**config.mk**
```make
export PLATFORM = asap7
export DESIGN_NAME = branch_resolve_unit
export DESIGN_NICKNAME = d
export VERILOG_FILES = /design/src/rtl/branch_resolve_unit.sv
export SDC_FILE = /design/constraint.sdc
export NUM_CORES = 1
export LEC_CHECK = 0
export BUFFER_PORTS_ARGS = -buffer_cell BUFx2_ASAP7_75t_R
export CAP_MARGIN = 5
export CORE_UTILIZATION = 35
export CORNER = BC
export DETAILED_ROUTE_END_ITERATION = 16
export PLACE_DENSITY_LB_ADDON = 0.3
export SLEW_MARGIN = 30
export SYNTH_ARGS = -nofsm -noshare
export SYNTH_HDL_FRONTEND = slang
export SYNTH_SLANG_ARGS = --single-unit
```
**constraint.sdc**
```tcl
# times in ps, capacitances in fF
create_clock -name clk -period 710 [get_ports clk]
set_input_delay 71 -clock clk [delete_from_list [all_inputs] [get_ports clk]]
set_output_delay 71 -clock clk [all_outputs]
set_load 10 [all_outputs]
```
**src/rtl/branch_resolve_unit.sv**
```systemverilog
// Bimodal branch predictor: 2-bit PHT lookup at fetch, prediction carried
// through D and E, resolution and PHT training in execute.
module branch_resolve_unit #(
    parameter int INDEX_SIZE = 6
) (
    input  logic        clk,
    input  logic        reset,
    input  logic [31:0] pcF,
    input  logic        BTBHit,
    input  logic [31:0] branchimmF,
    input  logic        stallD,
    input  logic        stallE,
    input  logic        flushD,
    input  logic        flushE,
    input  logic        branchD,
    input  logic [31:0] branchimmD,
    input  logic        branchTakenE,
    output logic        predTakenF,
    output logic [31:0] predPcF,
    output logic        BTBWriteD,
    output logic        mispredictE,
    output logic [31:0] redirectPcE,
    output logic [31:0] branchCount,
    output logic [31:0] mispredCount
);
    localparam int NPHT = 1 << INDEX_SIZE;

    logic [1:0]            pht_q [NPHT];
    logic [1:0]            phtE_d;
    logic [INDEX_SIZE-1:0] idxF, idxE;
    logic                  updE;

    logic        validD_q, predTakenD_q, btbHitD_q;
    logic [31:0] pcD_q;
    logic        validE_q, branchE_q, predTakenE_q;
    logic [31:0] pcE_q, immE_q;
    logic [31:0] branchCount_q, mispredCount_q;

    assign idxF = pcF[INDEX_SIZE+1:2];
    assign idxE = pcE_q[INDEX_SIZE+1:2];

    // Fetch reads the registered PHT, so a same-cycle E update is seen next cycle.
    assign predTakenF = BTBHit & pht_q[idxF][1];
    assign predPcF    = pcF + (predTakenF ? branchimmF : 32'd4);

    assign BTBWriteD   = validD_q & branchD & ~btbHitD_q & ~stallD & ~flushD;
    assign updE        = validE_q & branchE_q & ~stallE;
    assign mispredictE = updE & (branchTakenE ^ predTakenE_q);
    assign redirectPcE = pcE_q + (branchTakenE ? immE_q : 32'd4);

    assign branchCount  = branchCount_q;
    assign mispredCount = mispredCount_q;

    always_comb begin
        phtE_d = pht_q[idxE];
        if (branchTakenE) begin
            if (phtE_d != 2'b11) phtE_d = phtE_d + 2'b01;
        end else if (phtE_d != 2'b00) begin
            phtE_d = phtE_d - 2'b01;
        end
    end

    always_ff @(posedge clk or negedge reset) begin
        if (!reset) begin
            for (int i = 0; i < NPHT; i++) pht_q[i] <= 2'b01;
        end else if (updE) begin
            pht_q[idxE] <= phtE_d;
        end
    end

    // F->D: flush beats stall; only valid/prediction need clearing.
    always_ff @(posedge clk or negedge reset) begin
        if (!reset) begin
            validD_q     <= 1'b0;
            predTakenD_q <= 1'b0;
            btbHitD_q    <= 1'b0;
            pcD_q        <= '0;
        end else if (flushD) begin
            validD_q     <= 1'b0;
            predTakenD_q <= 1'b0;
        end else if (!stallD) begin
            validD_q     <= 1'b1;
            predTakenD_q <= predTakenF;
            btbHitD_q    <= BTBHit;
            pcD_q        <= pcF;
        end
    end

    // D->E: a stalled decode feeds a bubble into execute.
    always_ff @(posedge clk or negedge reset) begin
        if (!reset) begin
            validE_q     <= 1'b0;
            branchE_q    <= 1'b0;
            predTakenE_q <= 1'b0;
            pcE_q        <= '0;
            immE_q       <= '0;
        end else if (flushE) begin
            validE_q     <= 1'b0;
            branchE_q    <= 1'b0;
            predTakenE_q <= 1'b0;
            pcE_q        <= '0;
            immE_q       <= '0;
        end else if (!stallE) begin
            if (stallD) begin
                validE_q     <= 1'b0;
                branchE_q    <= 1'b0;
                predTakenE_q <= 1'b0;
            end else begin
                validE_q     <= validD_q;
                branchE_q    <= branchD;
                predTakenE_q <= predTakenD_q;
                pcE_q        <= pcD_q;
                immE_q       <= branchimmD;
            end
        end
    end

    always_ff @(posedge clk or negedge reset) begin
        if (!reset) begin
            branchCount_q  <= '0;
            mispredCount_q <= '0;
        end else begin
            if (updE)        branchCount_q  <= branchCount_q + 32'd1;
            if (mispredictE) mispredCount_q <= mispredCount_q + 32'd1;
        end
    end
endmodule

```
=== Word-level counts from Yosys, hierarchy flattened ===
Index checks and enable logic that the tools add are counted.

* Bits in registers: 294
* Output and inout port bits: 131
* Logic and storage cells: 140

* Multiplexer cells: 33
* Magnitude comparators: 3
* Bitwise gates (word level): 15
* $add $sub $neg: 6
* Equal/unequal tests: 4
* Reduce and logical (&&, ||, !) cells: 4

{| class="wikitable"
|+ Operator list
! operator !! count
|-
| $mux 32 || 8
|-
| $bwmux 128 || 1
|-
| $add 32x1->32 const B || 2
|-
| $add 32x32->32 || 2
|-
| $bmux 2 s6 || 2
|-
| $mux 2 || 8
|-
| $ge 7x7->1 const B || 2
|-
| $not 6->7 || 2
|-
| $mux 1 || 13
|-
| $demux 2 s6 || 1
|-
| $and 1x1->1 || 8
|-
| $lt 7x1->1 const B || 1
|-
| $ne 2x1->1 const B || 3
|-
| $not 1->1 || 4
|-
| $reduce_and 2->1 || 2
|-
| $add 2x1->2 const B || 1
|-
| $ne 2x2->1 const B || 1
|-
| $reduce_bool 2->1 || 1
|-
| $sub 2x1->2 const B || 1
|-
| $logic_and 1x1->1 || 1
|-
| $xor 1x1->1 || 1
|}

=== Longest topological paths before layout ===
Gate-level depths: netlist of the first run.

* Depth in word-level cells: 8
* Mapped depth: 24
* Mapped depth without buffers: 18

=== Worst setup path after synthesis of the first run ===
No wires, ideal clock.

* Path kind: in2out
* Start point: input port pcF[2]
* End point: output port predPcF[20]
* Cell stages on the path: 23
* Setup slack: 36.0 ps
* Buffers on the path: 6
* Data required time: 639.0 ps
* Data arrival time: 603.0 ps
* Path through: BUFx2 -> BUFx2 -> BUFx2 -> AO21x1 -> AOI211x1 -> AOI22x1 -> AND2x2 -> AOI22x1 -> INVx1 -> BUFx2 -> BUFx2 -> BUFx2 -> AND3x1 -> INVx1 -> FAx1 -> MAJx2 -> OA21x2 -> NAND2x1 -> AO32x1 -> OR4x1 -> AO31x2 -> OA211x2 -> XNOR2x2

* Word-level cells in the longest chain between the ends: 7

{| class="wikitable"
|+ Ends and longest elaborated chain
! item !! RTL line !! source
|-
| start: declaration || 8 || <nowiki>input logic [31:0] pcF,</nowiki>
|-
| $not 6->7 (not written as such) || 43 || <nowiki>assign predTakenF = BTBHit & pht_q[idxF][1];</nowiki>
|-
| $bmux 2 s6 || 43 ||
|-
| $mux 2 (not written as such) (2 in series) || 43 ||
|-
| $and 1x1->1 || 43 ||
|-
| via predTakenF || 18 || <nowiki>output logic predTakenF,</nowiki>
|-
| $mux 32 || 44 || <nowiki>assign predPcF = pcF + (predTakenF ? branchimmF : 32'd4);</nowiki>
|-
| $add 32x32->32 || 44 ||
|-
| end: declaration || 19 || <nowiki>output logic [31:0] predPcF,</nowiki>
|}

The timed path passes the listed nets, and every way through them passes these cells. The select of a mux whose other input is x is not followed.

=== Final worst setup path of the first run ===
* Start point: input port pcF[2]
* End point: output port predPcF[26]

* Word-level cells in the longest chain between the ends: 7

{| class="wikitable"
|+ Ends and longest elaborated chain
! item !! RTL line
|-
| $not 6->7 (not written as such) || 43
|-
| $bmux 2 s6 || 43
|-
| $mux 2 (not written as such) (2 in series) || 43
|-
| $and 1x1->1 || 43
|-
| $mux 32 || 44
|-
| $add 32x32->32 * || 44
|}

Mark *: on every way between the ends. The rest lies on a longest branch, timed or not. The select of a mux whose other input is x is not followed.

==> results of run 1 <==
power groups by stage:
| stage | Clock (µW) | Sequential [µW] | Combinational (µW) |
|---|---|---|---|
| floorplan | 0 | 523 | 430 |
| global placement | 0 | 533 | 520 |
| detailed placement | 0 | 533 | 522 |
| CTS | 517 | 523 | 522 |
| global route | 533 | 525 | 545 |
| finish | 510 | 523 | 527 |
layout make-up:
type / instances / area share (%)
clock buffer: 26 / 1.872
sequential: 294 / 31.72
tap: 276 / 2.291
multi-input combinational: 1653 / 50.99
tie: 294 / 3.660
clock inverter: 8 / 0.2946
inverter: 256 / 3.191
timing repair buffer: 260 / 5.980
worst max-delay path, delay by kind of cell:
| kind | cells | cell delay [ps] |
|---|---|---|
| AO/OA/AOI/OAI | 8 | 201 |
| XOR/XNOR | 1 | 27 |
| adder cells (fa/ha/maj) | 2 | 55 |
| buffers and inverters | 5 | 134 |
| AND/OR/NAND/NOR | 4 | 70 |
flip-flops by register name, indices dropped and copies added, names as in the netlist, 32 cells and up:
name	cells
pht_q	128
pcD_q	32
mispredCount	32
branchCount	32
immE_q	32
pcE_q	32
logic make-up (layout without fill, tap and decap cells):
family	count (synthesis)	in the layout
AOI/OAI and AO/OA	692	692
xor gates and xnor gates	161	161
adders and majority gates	54	54
buffers and inverters	415	550
DFF	294	294
other	1	294
and+or+nand+nor	746	746
path summary, 6_finish.rpt:
path / start / end / slack, ps / depth (start not counted)
setup / recovery: pcF[2] / predPcF[26] / 69 / 20
hold / removal: branchimmD[28] / immE_q[28] / 9 / 2
setup reg to reg: validE_q / mispredCount[31] / 212 / 12
hold reg to reg: pcD_q[23] / pcE_q[23] / 31 / 1
max in group asynchronous: reset / pht_q[98] / 535 / 4
min in group asynchronous: reset / pht_q[89] / 10 / 2
through the flow:
stage	worst slack, ps	utilization [%]	hold WS [ps]	total power [µW]	std cells
2_1_floorplan	35.96	-	36.88	952.8	2656
4_1_cts	76.28	39.42	3.204	1562	3061
3_5_place_dp	76.79	38.57	38.19	1055	3027
5_1_grt	57.65	39.61	4.852	1602	3067
3_3_place_gp	82.47	38.56	38.35	1052	3027
6_report	69.04	39.61	8.891	1560	3067
synth_stat cells (all sizes together) (16+ instances only):
cell type | number | area, µm²
AO32 | 17 | 1.983
AO33 | 16 | 2.333
INV | 256 | 11.20
AO21 | 208 | 18.20
OAI22 | 34 | 4.957
BUF | 159 | 11.59
NOR2 | 118 | 10.32
AND3 | 61 | 5.336
OR4 | 28 | 2.858
XOR2 | 31 | 4.972
OR3 | 109 | 9.535
MAJ | 51 | 6.692
OA21 | 112 | 11.43
AND2 | 126 | 11.02
OAI21 | 73 | 8.515
OA211 | 113 | 13.18
XNOR2 | 130 | 20.88
OR2 | 60 | 5.249
AO22 | 40 | 5.249
DFFASRHQN | 294 | 111.4
NAND2 | 215 | 18.81
placed cells by master (no fill, tap or decap), types with 9 or more instances in the layout:
cell,count
AO221x1,10
OR4x1,28
AOI211x1,14
XNOR2x2,128
AND3x1,61
NAND2x1,215
OR3x1,108
AOI21x1,12
NOR2x1,117
AND2x2,126
OAI21x1,73
BUFx6f,9
OA21x2,112
BUFx2,238
DFFASRHQNx1,294
OR2x2,60
AO33x2,16
BUFx3,11
XOR2x2,31
OR5x1,9
TIEHIx1,294
MAJx2,51
AND4x1,11
OAI22x1,34
AO32x1,17
AOI22x1,10
AO22x1,40
INVx1,255
AO21x1,208
BUFx16f,21
OA211x2,113
layer usage:
layer  GRT usage [%]  vias to the layer above  share of wire (%)
M7                 0                        -                  0
M2             23.35                    13670                 39
M6                 0                        0                  0
M5             2.236                        2                3.8
M4             2.082                      221                 11
M3             18.21                     1662                 47
M1                 -                     8613                  -
==> results.sh, run 1 <==
export IMPL_status="finished clean"
export IMPL_cts_hold_repair_buffers=0
export IMPL_worst_pin_slew_ps=197.1
export IMPL_p_int_uw=949.0
export IMPL_cts_repair_resized=0
export IMPL_mappedNetlistArea_um2=313.4
export IMPL_synth_avg_cell_area_um2=0.1326
export IMPL_clk_pin_slew_worst_paths_ps=17
export IMPL_crit_chain="BUFx2, BUFx3, NAND2x1, OA211x2, OR5x1, OA22x2, AOI22x1, INVx2, AND3x1, INVx1, FAx1, MAJx2, OA21x2, NAND2x1, AO32x1, AOI211x1, OA211x2, AOI211x1, XOR2x2, BUFx2"
export IMPL_synth_comb_area_leader="compound AO/OA/AOI/OAI gates"
export IMPL_setup_viol_count_final=0
export IMPL_powerDensity_nw_per_um2=4439
export IMPL_yosys_register_bits=294
export IMPL_core_um2=886.9
export IMPL_synthXorXnorAreaFrac_pct=8.250
export IMPL_comb_power_share_pct=33.8
export IMPL_wl_per_cell_um=2.709
export IMPL_first_pass_iters=4
export IMPL_synthAdderAreaFrac_pct=2.331
export IMPL_syn_inst=2363
export IMPL_finalInstanceArea_um2=351.3
export IMPL_cts_path_max_buffers=3
export IMPL_initial_core_util_pct=35.33
export IMPL_chipWidth_um=31.92
export IMPL_die_area_um2=1019
export IMPL_num_vias=24170
export IMPL_max_freq_mhz=1560
export IMPL_drc_errors=0
export IMPL_fp_dieH_um=31.92
export IMPL_rows=110
export IMPL_multi_input_area_um2=179.1
export IMPL_synth_seq_area_share_pct=35.57
export IMPL_synthSimpleGateAreaFrac_pct=21.29
export IMPL_dominantRegCellSynth="DFFASRHQNx1"
export IMPL_grtUsageTotal_pct=9.370
export IMPL_n_fill_cell=4362
export IMPL_worst_setup_path_start_kind="input pin"
export IMPL_cpMaxStageDelayCell="BUFx3"
export IMPL_synthToLayoutAreaGrowth_pct=12.12
export IMPL_numCtsBuffers=19
export IMPL_required_ps=639
export IMPL_critical_path_arrival_ps=570
export IMPL_first_global_vias=21140
export IMPL_endpoint_kind="output pin"
export IMPL_cts_tree="done"
export IMPL_postCtsSetupRepairBufs=0
export IMPL_wl_m2_mm=3.206
export IMPL_worst_setup_path_type="input pin to output pin"
export IMPL_root_buffer="BUFx8"
export IMPL_rsz0062_at_grt="no"
export IMPL_p_seq_share_pct=33.5
export IMPL_register_area_um2=111.5
export IMPL_p_sw_uw=610.5
export IMPL_clockPowerShare_pct=32.7
export IMPL_place_hpwl_mm=6.134
export IMPL_cp_slowest_stage_delay_ps=41
export IMPL_final_antenna_net_count=0
export IMPL_fin_skew_ps=8.352
export IMPL_synth_warnings=1
export IMPL_wl_m3_mm=3.906
export IMPL_grt_overflow_total=0
export IMPL_place_gp_congestion=0.6113
export IMPL_grt_max_degree=97
export IMPL_swShare_pct=39.14
export IMPL_synth_cell_types=41
export IMPL_synthArstFlopShare_pct=100.0
export IMPL_finalNetCount=2886
export IMPL_antennaDiodeCount=0
export IMPL_wl_m4_um=883
export IMPL_finalHoldViolations=0
export IMPL_hold_path_class="input pin to flop"
export IMPL_dpl_instance_area_um2=342.0
export IMPL_finalCriticalPeriod_ps=641.0
export IMPL_post_route_period_util_pct=90.28
export IMPL_vias_per_cell=7.881
export IMPL_grt_pass1_wl_mm=12.28
export IMPL_synth_compound_area_share_pct=25.28
export IMPL_ios=236
export IMPL_io_buffer_count=235
export IMPL_cap_violations=0
export IMPL_insertion_delay_ps=72
export IMPL_slew_headroom_pct=38.39
export IMPL_ctsHtreeMaxLevel=1
export IMPL_cp_max_fo=23
export IMPL_drive_above_1_share_pct=34.54
export IMPL_drt_initial_drc_count=612
export IMPL_totalWireLength_mm=8.310
export IMPL_cts_sinks=294
export IMPL_finalSetupTns_ps=0
export IMPL_slew_violations=0
export IMPL_leakage_uw=0.1999
export IMPL_peakVddDrop_uv=2206
(Power assumes the default switching activity.)
==> inputs of run 2 (changes only) <==
--- a/config.mk
+++ b/config.mk
@@ -11,6 +11,8 @@
 export CORNER = BC
 export DETAILED_ROUTE_END_ITERATION = 16
 export PLACE_DENSITY_LB_ADDON = 0.3
+export REMOVE_ABC_BUFFERS = 1
+export SKIP_CTS_REPAIR_TIMING = 1
 export SLEW_MARGIN = 30
 export SYNTH_ARGS = -nofsm -noshare
 export SYNTH_HDL_FRONTEND = slang
==> results.sh, run 2 (synthesis gave the netlist of run 1 again) <==
export IMPL_status="finished clean"
export IMPL_cts_path_max_buffers=3
export IMPL_cap_violations=0
export IMPL_worst_setup_path_start_kind="input pin"
export IMPL_finalSetupTns_ps=0
export IMPL_drive_above_1_share_pct=34.45
export IMPL_setup_viol_count_final=0
export IMPL_endpoint_kind="output pin"
export IMPL_clk_pin_slew_worst_paths_ps=13
export IMPL_fp_dieH_um=31.92
export IMPL_p_seq_share_pct=33.4
export IMPL_final_antenna_net_count=0
export IMPL_place_hpwl_mm=5.970
export IMPL_n_fill_cell=4342
export IMPL_place_gp_congestion=0.5868
export IMPL_cp_max_fo=97
export IMPL_finalHoldViolations=0
export IMPL_slew_violations=0
export IMPL_finalInstanceArea_um2=351.3
export IMPL_totalWireLength_mm=8.094
export IMPL_initial_core_util_pct=35.33
export IMPL_fin_util_pct=39.61
export IMPL_max_freq_mhz=1453
export IMPL_critical_path_arrival_ps=617
export IMPL_p_int_uw=963.6
export IMPL_worst_pin_slew_ps=284.4
export IMPL_swShare_pct=38.30
export IMPL_rows=110
export IMPL_grt_pass1_wl_mm=12.19
export IMPL_grt_max_degree=104
export IMPL_grtUsagem4_pct=2.033
export IMPL_synthToLayoutAreaGrowth_pct=12.12
export IMPL_drt_initial_drc_count=442
export IMPL_insertion_delay_ps=71
export IMPL_required_ps=639
export IMPL_antennaDiodeCount=0
export IMPL_first_global_vias=21300
export IMPL_cts_tree="done"
export IMPL_regMostFlops="pht_q"
export IMPL_p_sw_uw=598.1
export IMPL_grt_overflow_total=0
export IMPL_chipWidth_um=31.92
export IMPL_finalNetCount=2883
export IMPL_slew_headroom_pct=11.11
export IMPL_cts_sinks=294
export IMPL_dpl_instance_area_um2=341.7
export IMPL_peakVddDrop_uv=1884
export IMPL_numCtsBuffers=18
export IMPL_first_pass_iters=4
export IMPL_ios=236
export IMPL_multi_input_area_um2=179.1
export IMPL_root_buffer="BUFx8"
export IMPL_busiest_layer="M2"
export IMPL_largest_reg_flops=128
export IMPL_hold_path_class="input pin to flop"
export IMPL_core_um2=886.9
export IMPL_powerDensity_nw_per_um2=4446
export IMPL_ctsHtreeMaxLevel=1
export IMPL_fin_skew_ps=7.383
export IMPL_register_area_um2=111.5
export IMPL_post_route_period_util_pct=96.97
export IMPL_leakage_uw=0.2000
export IMPL_grtUsagem2_pct=21.23
export IMPL_num_vias=23750
export IMPL_grtUsageTotal_pct=9.184
export IMPL_rsz0062_at_grt="no"
export IMPL_finalCriticalPeriod_ps=688.5
export IMPL_clockPowerShare_pct=33.1
export IMPL_comb_power_share_pct=33.5
export IMPL_m3_usage_pct=19.49
export IMPL_vias_per_cell=7.755
export IMPL_wl_per_cell_um=2.643
export IMPL_die_area_um2=1019
export IMPL_io_buffer_count=235
export IMPL_final_cell_mix="294 x DFFASRHQNx1, 294 x TIEHIx1, 255 x INVx1"
export IMPL_worst_setup_path_type="input pin to output pin"
export IMPL_drc_errors=0
-- run 2: changes by cell type in the layout (fill, tap and decap cells not counted), sizes merged --
cell / before / now
INV: 263 / 259
-- run 2: worst max-delay path: stages --
cell and delay [ps]:
BUFx2 26, INVx1 26, AND2x2 28, OA211x2 28, OR5x1 36, OA22x2 31, AOI22x1 21, INVx2 11
BUFx6f 26, OA211x2 86, AO32x1 28, AO21x1 22, OR2x2 18, AO221x1 24, NAND3x1 14, BUFx2 28
-- run 2: power by group through the flow --
stage / logic (µW) / clock network, µW / registers (µW)
2_1_floorplan: 396 / 0 / 532
3_3_place_gp: 516 / 0 / 533
3_5_place_dp: 517 / 0 / 533
4_1_cts: 519 / 524 / 523
5_1_grt: 541 / 542 / 524
6_report: 524 / 516 / 522
-- run 2: per-layer routing --
layer	share of wire, %	routed length [µm]	vias to the layer above
M7	0	0	-
M6	0	0	0
M5	3.2	262	0
M4	8.5	688	215
M3	51	4117	1309
M2	37	3024	13620
M1	-	-	8606
-- run 2: per-stage QoR --
stage / power [µW] / worst slack [ps] / hold WS (ps) / cells
after global placement: 1049 / 92.98 / 37.96 / 3025
after global routing: 1607 / 62.76 / 7.767 / 3063
after floorplan: 928.2 / -129.3 / 36.89 / 2497
after CTS: 1566 / 87.69 / 9.000 / 3057
after detailed placement: 1050 / 88.79 / 38.00 / 3025
final: 1562 / 21.54 / 13.20 / 3063
-- run 2: cell type report --
cell class                 count  share of cell area [%]
timing repair buffer         258                   5.951
tap                          276                   2.291
sequential                   294                   31.72
clock inverter                 4                  0.1909
tie                          294                   3.660
inverter                     256                   3.191
multi-input combinational   1653                   50.99
clock buffer                  28                   2.004
-- run 2: worst paths after layout --
check / startpoint / to / slack [ps] / depth (start not counted)
worst max-delay path: pcF[4] / predPcF[25] / 22 / 16
worst min-delay path: flushD / validD_q / 13 / 2
worst max register to register: validE_q / mispredCount[31] / 205 / 12
worst min register to register: pcD_q[6] / pcE_q[6] / 37 / 1
max in group asynchronous: reset / pht_q[86] / 529 / 4
min in group asynchronous: reset / branchCount[2] / 14 / 1
==> inputs of run 3 (changes only) <==
--- a/config.mk
+++ b/config.mk
@@ -7,6 +7,8 @@
 export LEC_CHECK = 0
 export BUFFER_PORTS_ARGS = -buffer_cell BUFx2_ASAP7_75t_R
 export CAP_MARGIN = 5
+export CELL_PAD_IN_SITES_DETAIL_PLACEMENT = 1
+export CELL_PAD_IN_SITES_GLOBAL_PLACEMENT = 1
 export CORE_UTILIZATION = 35
 export CORNER = BC
 export DETAILED_ROUTE_END_ITERATION = 16
==> results.sh, run 3 (synthesis gave the netlist of run 1 again) <==
export IMPL_status="finished clean"
export IMPL_worst_setup_path_type="input pin to output pin"
export IMPL_fin_util_pct=39.44
export IMPL_post_route_period_util_pct=96.83
export IMPL_insertion_delay_ps=72
export IMPL_cp_max_fo=87
export IMPL_critPathBufInv=5
export IMPL_cts_path_max_buffers=3
export IMPL_largest_reg_flops=128
export IMPL_rows=110
export IMPL_n_fill_cell=5487
export IMPL_grtUsageTotal_pct=9.735
export IMPL_r2r_cells=10
export IMPL_io_buffer_count=235
export IMPL_max_freq_mhz=1455
export IMPL_numCtsBuffers=18
export IMPL_cp_slowest_stage_delay_ps=47
export IMPL_critical_path_depth=16
export IMPL_worst_setup_path_start_kind="input pin"
export IMPL_place_hpwl_mm=6.377
export IMPL_cpMaxStageDelayCell="NAND2x1"
export IMPL_drt_initial_drc_count=631
export IMPL_hold_path_class="input pin to async pin"
export IMPL_slew_headroom_pct=20.88
export IMPL_vias_per_cell=7.716
export IMPL_ctsHtreeMaxLevel=1
export IMPL_critical_path_arrival_ps=616
export IMPL_finalNetCount=2881
export IMPL_drc_errors=0
export IMPL_wl_per_cell_um=2.793
export IMPL_peakVddDrop_uv=1781
export IMPL_root_buffer="BUFx8"
export IMPL_slew_violations=0
export IMPL_finalCriticalPeriod_ps=687.5
export IMPL_powerDensity_nw_per_um2=4395
export IMPL_finalSetupTns_ps=0
export IMPL_crit_chain="BUFx2, INVx1, AND2x2, OA211x2, OR5x1, OA22x2, AOI22x1, INVx2, BUFx6f, NAND2x1, XOR2x2, OR5x1, AO21x1, OA211x2, XOR2x2, BUFx2"
export IMPL_num_vias=23620
export IMPL_multi_input_area_um2=179.1
export IMPL_cts_tree="done"
export IMPL_rsz0062_at_grt="no"
export IMPL_clk_pin_slew_worst_paths_ps=15
export IMPL_synthToLayoutAreaGrowth_pct=11.62
export IMPL_leakage_uw=0.1979
export IMPL_grt_pass1_wl_mm=12.78
export IMPL_final_antenna_net_count=0
export IMPL_ios=236
export IMPL_setup_viol_count_final=0
export IMPL_die_area_um2=1019
export IMPL_required_ps=639
export IMPL_worst_pin_slew_ps=253.2
export IMPL_cap_violations=0
export IMPL_whs_ps=6.126
export IMPL_final_cell_mix="294 x DFFASRHQNx1, 294 x TIEHIx1, 255 x INVx1"
export IMPL_fp_dieH_um=31.92
export IMPL_fin_cells=3061
export IMPL_endpoint_kind="output pin"
export IMPL_place_gp_congestion=0.5725
export IMPL_fin_skew_ps=8.870
export IMPL_register_area_um2=111.5
export IMPL_chipWidth_um=31.92
export IMPL_grt_max_degree=96
export IMPL_first_pass_iters=4
export IMPL_cts_sinks=294
export IMPL_regMostFlops="pht_q"
export IMPL_first_global_vias=21980
export IMPL_antennaDiodeCount=0
export IMPL_place_ws_ps=71.33
export IMPL_finalHoldViolations=0
export IMPL_cp_top_family="simple AND/OR/NAND/NOR gates"
export IMPL_totalWireLength_mm=8.550
export IMPL_core_um2=886.9
export IMPL_initial_core_util_pct=35.33
export IMPL_drive_above_1_share_pct=34.36
export IMPL_setup_ws_ps=22.52
export IMPL_placed_cells_incl_taps=3027
export IMPL_grt_overflow_total=0
-- run 3: final cells by class --
type | instances | share of cell area [%]
tie | 294 | 3.677
clock inverter | 8 | 0.2626
clock buffer | 24 | 1.797
inverter | 256 | 3.206
tap | 276 | 2.301
multi-input combinational | 1653 | 51.22
sequential | 294 | 31.86
timing repair buffer | 256 | 5.678
-- run 3: metrics by stage --
step	area [µm²]	power [µW]
after floorplan	314.6	928.2
after global placement	341.9	1049
after detailed placement	341.9	1053
after CTS	349.1	1543
after global routing	349.8	1582
final	349.8	1537
-- run 3: final timing paths --
check	slack, ps	start	to
worst max-delay path	23	pcF[4]	predPcF[30]
worst min-delay path	6	reset	pht_q[59]
worst max register to register	213	pcE_q[2]	pht_q[4]
worst min register to register	33	pcD_q[5]	pcE_q[5]
max in group asynchronous	578	reset	branchCount[28]
min in group clk	11	flushD	validD_q
-- run 3: worst reg2reg max path: stages, from the launching register on --
cell and delay (ps):
DFFASRHQNx1 52, BUFx6f 35, OA211x2 136, OR3x1 23, AO33x2 32, OR4x1 36
INVx1 12, MAJx2 54, BUFx3 67, NOR2x1 28, AO21x1 19
-- run 3: report_power, final --
group          internal, µW  switching, µW
Clock                   253            239
Sequential              485           37.0
Combinational           195            327
Total                   934            603
-- run 3: per-layer routing --
metal / vias up / global-route usage, % / wire length, µm / part of all wire [%]
M3: 1053 / 21.00 / 4398 / 51
M1: 8602 / - / - / -
M4: 219 / 1.642 / 548 / 6.4
M2: 13740 / 22.16 / 3262 / 38
M5: 0 / 2.363 / 340 / 4.0
M6: 0 / 0 / 0 / 0
M7: - / 0 / 0 / 0
